## src/rtl/oam_bus_responder.sv

```systemverilog
// Sprite attribute memory (OAM) with a CPU/DMA bus port and the PPU mode-2 sprite scan.
// The scan picks the first MAX_SEL entries whose Y range covers the current line.
module oam_bus_responder #(
    parameter logic [15:0] OAM_BASE     = 16'hFE00,
    parameter int          OAM_SIZE     = 160,
    parameter int          MAX_SEL      = 10,
    parameter int          ENTRY_CYCLES = 2
) (
    input  logic        clk,
    input  logic        rst_n,
    input  logic [15:0] db_addr,
    input  logic [7:0]  db_wdata,
    input  logic        db_wr,
    input  logic        db_rd,
    output logic [7:0]  db_rdata,
    output logic        db_sel,
    input  logic        oam_lock,
    input  logic [7:0]  ly,
    input  logic        tall_sprites,
    input  logic        scan_start,
    output logic        scan_busy,
    output logic        scan_done,
    output logic [3:0]  sel_count,
    input  logic [3:0]  sel_rd_addr,
    output logic [5:0]  sel_rd_idx
);

    localparam int          NUM_ENTRIES = OAM_SIZE / 4;
    localparam logic [15:0] OAM_END     = OAM_BASE + 16'(OAM_SIZE);

    localparam logic [1:0] ST_IDLE = 2'd0;
    localparam logic [1:0] ST_SCAN = 2'd1;
    localparam logic [1:0] ST_DONE = 2'd2;

    logic [7:0] mem      [0:OAM_SIZE-1];
    logic [5:0] sel_list [0:MAX_SEL-1];

    logic [1:0] state;
    logic [5:0] entry;
    logic [3:0] phase;

    logic       hit;
    logic       blocked;
    logic [7:0] offset;

    logic [7:0] y_byte;
    logic [8:0] line;
    logic [8:0] y_top;
    logic [8:0] height;
    logic       match;
    logic       last_phase;
    logic       last_entry;
    logic       take;

    assign hit     = (db_addr >= OAM_BASE) && (db_addr < OAM_END);
    assign offset  = 8'(db_addr - OAM_BASE);
    assign blocked = oam_lock | scan_busy;

    assign scan_busy = (state == ST_SCAN);
    assign scan_done = (state == ST_DONE);

    // Y byte of the entry under evaluation; 9-bit compare so line+16 never wraps.
    assign y_byte     = mem[{entry, 2'b00}];
    assign line       = {1'b0, ly} + 9'd16;
    assign y_top      = {1'b0, y_byte};
    assign height     = tall_sprites ? 9'd16 : 9'd8;
    assign match      = (line >= y_top) && (line < y_top + height);
    assign last_phase = (phase == 4'(ENTRY_CYCLES - 1));
    assign last_entry = (entry == 6'(NUM_ENTRIES - 1));
    assign take       = scan_busy && last_phase && match && (sel_count < 4'(MAX_SEL));

    always_ff @(posedge clk) begin
        if (db_wr && hit && !blocked) begin
            mem[offset] <= db_wdata;
        end
    end

    // Non-blocking semantics give the pre-write byte on a same-cycle read.
    always_ff @(posedge clk or negedge rst_n) begin
        if (!rst_n) begin
            db_rdata <= 8'h00;
            db_sel   <= 1'b0;
        end else begin
            db_sel <= db_rd & hit;
            if (db_rd && hit) begin
                db_rdata <= blocked ? 8'hFF : mem[offset];
            end
        end
    end

    always_ff @(posedge clk or negedge rst_n) begin
        if (!rst_n) begin
            state     <= ST_IDLE;
            entry     <= 6'd0;
            phase     <= 4'd0;
            sel_count <= 4'd0;
        end else begin
            case (state)
                ST_IDLE: begin
                    if (scan_start) begin
                        state     <= ST_SCAN;
                        entry     <= 6'd0;
                        phase     <= 4'd0;
                        sel_count <= 4'd0;
                    end
                end
                ST_SCAN: begin
                    if (last_phase) begin
                        phase <= 4'd0;
                        if (take) begin
                            sel_count <= sel_count + 4'd1;
                        end
                        if (last_entry) begin
                            state <= ST_DONE;
                        end else begin
                            entry <= entry + 6'd1;
                        end
                    end else begin
                        phase <= phase + 4'd1;
                    end
                end
                ST_DONE: begin
                    state <= ST_IDLE;
                end
                default: begin
                    state <= ST_IDLE;
                end
            endcase
        end
    end

    always_ff @(posedge clk) begin
        if (take) begin
            for (int i = 0; i < MAX_SEL; i++) begin
                if (sel_count == 4'(i)) begin
                    sel_list[i] <= entry;
                end
            end
        end
    end

    // Slots past the current count read as 6'h3F so stale list contents never leak out.
    always_comb begin
        sel_rd_idx = 6'h3F;
        for (int i = 0; i < MAX_SEL; i++) begin
            if ((sel_rd_addr == 4'(i)) && (4'(i) < sel_count)) begin
                sel_rd_idx = sel_list[i];
            end
        end
    end

endmodule

```

## config.mk

```make
export PLATFORM = asap7
export DESIGN_NAME = oam_bus_responder
export DESIGN_NICKNAME = d
export VERILOG_FILES = /design/src/rtl/oam_bus_responder.sv
export SDC_FILE = /design/constraint.sdc
export NUM_CORES = 2
export LEC_CHECK = 0
export ABC_CLOCK_PERIOD_IN_PS = 1150
export BUFFER_PORTS_ARGS = -buffer_cell BUFx2_ASAP7_75t_R
export CORE_UTILIZATION = 25
export CORNER = BC
export CTS_CLUSTER_DIAMETER = 25
export DETAILED_ROUTE_END_ITERATION = 6
export MAX_ROUTING_LAYER = M5
export PLACE_DENSITY = 0.4
export SLEW_MARGIN = 10
export SYNTH_ARGS = -nofsm -noshare
export SYNTH_HDL_FRONTEND = slang
export SYNTH_SLANG_ARGS = --single-unit
export TNS_END_PERCENT = 5
```

## constraint.sdc

```tcl
# times in ps, capacitances in fF
create_clock -name clk -period 1150 [get_ports clk]
set_input_delay 230 -clock clk [delete_from_list [all_inputs] [get_ports clk]]
set_output_delay 230 -clock clk [all_outputs]
set_load 1 [all_outputs]
```

==> qor.yml <==
row_count: 234
grt_pass1_vias: 62048
wl_m3_mm: 16.3
cts-root-buf: "BUFx16f"
die_w_microns: 65.5
worstSetupPathType: "reg -> reg"
drc: 0
maxCapViolations: 0
status: "finished, final reports clean"
synth_area_per_cell_sq_um: 0.121
dp_cells: 8453
synth.ff_latch_count: 1365
p_leak_nw: 703
synth_top_cell_area_share_pct: 38.8
ir_worst_vdd_v: 0.00269
report.final.setup_viol: 0
cpPeakStageDelay_ps: 120
io_pins: 64
fin_cells: 8606
p_per_area_nw_per_um2: 4480
regArea_sq_um: 400
antenna_cells: 0
crit_slowest_cell: "DFFASRHQNx1"
core_sq_um: 4010
crit_chain: "INVx2 > BUFx6f > AO21x1 > AO22x1 > OR4x1 > AOI21x1 > OR3x2 > AND3x2 > XOR2x1 > OA22x2 > AOI221x1 > OR4x1 > AOI21x1"
path_max_fanout: 52
wirelength_mm: 33.5
synth.area.top_cells: "DFFHQNx1 (39%), NAND2x1 (10%), AO21x1 (9.8%), OA211x2 (8.6%), NOR2x1 (5.9%)"
die_area_sq_um: 4290
design_area_sq_um: 1040
port-buffer-count: 63
cts.clk_slew.worst_paths_ps: 15
worst_r2r_endpoint: "sel_list[3][2]"
cts_tree: "built"
worst_hold_path.num_cells: 1
die_height_microns: 65.5
tightestPinTransition_ps: 306
grt_pass1_wl_mm: 45.4
drtIter0Drc: 1903
slew-limit-headroom_pct: 4.22
drive_gt1_share_pct: 21.8
cts_setup_buffers: 0
syn_inst: 8310
synth.distinct_cells: 48
drtPass1Iterations: 5
tns_ps: 0
ys.flop_type: "DFFHQNx1"
setup.worst_path.start_class: "register"
dp_hpwl_mm: 21.4
grt_max_degree: 112
postRouteAntennaNets: 0
fill_cells: 17662
cp-end-kind: "register"
start_util_pct: 25.1
cts_buffers: 84
r2r-start: "entry[0]"
hold_buffers: 0
crit_required_ps: 1227
clkSinkCount: 1365
async_flop_share_pct: 1.83
netlist_area_sq_um: 1010
finalWeightedCongestion: 0.637
area_growth_pct: 2.94
whs_endpoint: "sel_list[1][2]"
fin_crit_ps: 732
grt_usage_pct: 11.6
r2r_cells: 13
vias: 74031
overflow: 0
seq_area_frac_synth_pct: 39.7
multi_input_area_sq_um: 523
fin_crit_sh_pct: 63.6
fmax_mhz: 1370
crit_arrival_ps: 808
avgRoutedWirePerCell_microns: 3.89
synth_top_area_cell: "DFFHQNx1"
dpl_cell_area_sq_um: 989
worstSkewPairLatency_ps: 99
hp-start: "sel_list[1][2]"
wl_m4_mm: 2.10
skew_ps: 13.0
hold_path_class: "reg -> reg"
r2r_setup_slack_ps: 418
ys.warnings.count: 1
htree_levels: 3
via_per_inst: 8.60
nets: 7885
cts_resized: 0
rsz0062_at_grt: "false"
wl_m2_mm: 14.6
slew_viol_final: 0
hold_viol_final: 0
p_total_w: 0.00465
clk_path_buf_depth: 4
[worst max path at each step]
| stage | from | end | cells past startpoint |
|---|---|---|---|
| 2_1_floorplan | sel_rd_addr[2] | sel_rd_idx[1] | 8 |
| 3_3_place_gp | db_addr[5] | mem[136][4] | 12 |
| 3_5_place_dp | db_addr[5] | mem[136][1] | 12 |
| 4_1_cts | entry[0] | sel_list[3][2] | 13 |
| 5_1_grt | entry[0] | sel_list[3][2] | 13 |
| 6_report | entry[0] | sel_list[3][2] | 13 |
[metrics by stage]
step                      hold WS (ps)  setup slack (ps)  utilization (%)
final                             36.0               418             25.9
after global routing              37.0               412             25.9
after CTS                         36.1               442             25.8
after detailed placement          35.8               400             24.7
after global placement            35.5               412             24.7
after floorplan                   34.6               561                -
[metal layers]
metal  track usage [%]  vias up  part of all wire, %
M4                1.66      243                  6.3
M6                   -        0                    0
M7                   -        -                    0
M5               0.979        0                  1.4
M2                22.2    43443                   44
M3                18.5     3259                   49
M1                   -    27086                    -
[cells by family after synthesis]
| kind of cell | count (synthesis) | share of synthesized area [%] |
|---|---|---|
| AND/OR/NAND/NOR | 3011 | 26.4 |
| AO/OA/AOI/OAI | 2492 | 25.3 |
| buffers and inverters | 1432 | 8.46 |
| flip-flops | 1365 | 39.7 |
| XOR/XNOR | 7 | 0.113 |
| adder cells (fa/ha/maj) | 2 | 0.0333 |
| other | 1 | 0.00434 |
[power breakdown]
group | internal (W) | leakage, nW | switching (W)
clock network | 0.00114 | 46.5 | 0.000726
registers | 0.00180 | 181 | 0.0000254
logic | 0.000365 | 476 | 0.000583
total | 0.00331 | 703 | 0.00133
[synth_stat cells (8+ instances only)]
library cell / number
OR3x1: 335
AO221x1: 31
AOI211x1: 9
OA21x2: 430
AND2x2: 169
OA211x2: 741
NAND2x1: 1184
BUFx6f: 8
DFFASRHQNx1: 25
OAI21x1: 22
AND4x1: 73
AOI21x1: 64
DFFHQNx1: 1340
BUFx2: 715
AO22x1: 14
OR4x1: 38
AO21x1: 1129
BUFx3: 16
OA22x2: 11
AND3x1: 473
INVx1: 687
OR5x1: 11
NOR2x1: 684
AO32x1: 18
OR2x2: 29
[layout by cell type, fill, tap and decap left out, types with 11 or more instances in the layout]
cell / instances
OR2x2: 29
AO21x1: 1129
BUFx16f: 15
INVx1: 684
AO22x1: 14
AND4x1: 71
DFFHQNx1: 1340
AND2x2: 169
DFFASRHQNx1: 25
OR3x1: 335
NAND2x1: 1184
TIEHIx1: 25
AO32x1: 18
OA22x2: 11
NOR2x1: 684
BUFx6f: 24
OA21x2: 430
BUFx2: 63
OR4x1: 38
OA211x2: 741
AND3x1: 470
OAI21x1: 22
INVx3: 13
BUFx24: 83
AOI21x1: 64
OR5x1: 11
AO221x1: 31
BUFx12: 11
BUFx3: 72
[layout make-up]
cell class	count	area share [%]
clock buffers	124	4.21
clock inverters	23	0.260
inverters	689	2.91
multi-input cells	5512	50.4
flip-flops and latches	1365	38.6
well taps	704	1.98
tie cells	25	0.105
repair buffers	164	1.60
[sequential cells by signal, indices dropped and copies added (netlist names)]
signal     flops
phase          4
mem         1280
sel_list      60
db_rdata       8
state          2
entry          6
sel_count      4
db_sel         1
[worst max-delay path: cells and delay by family (launching register included)]
kind	cells	cell delay, ps
xor gates and xnor gates	1	21
and+or+nand+nor	4	161
DFF	1	120
buffers and inverters	2	105
AOI/OAI and AO/OA	6	203
No activity file was read; power rests on OpenSTA's default activity.
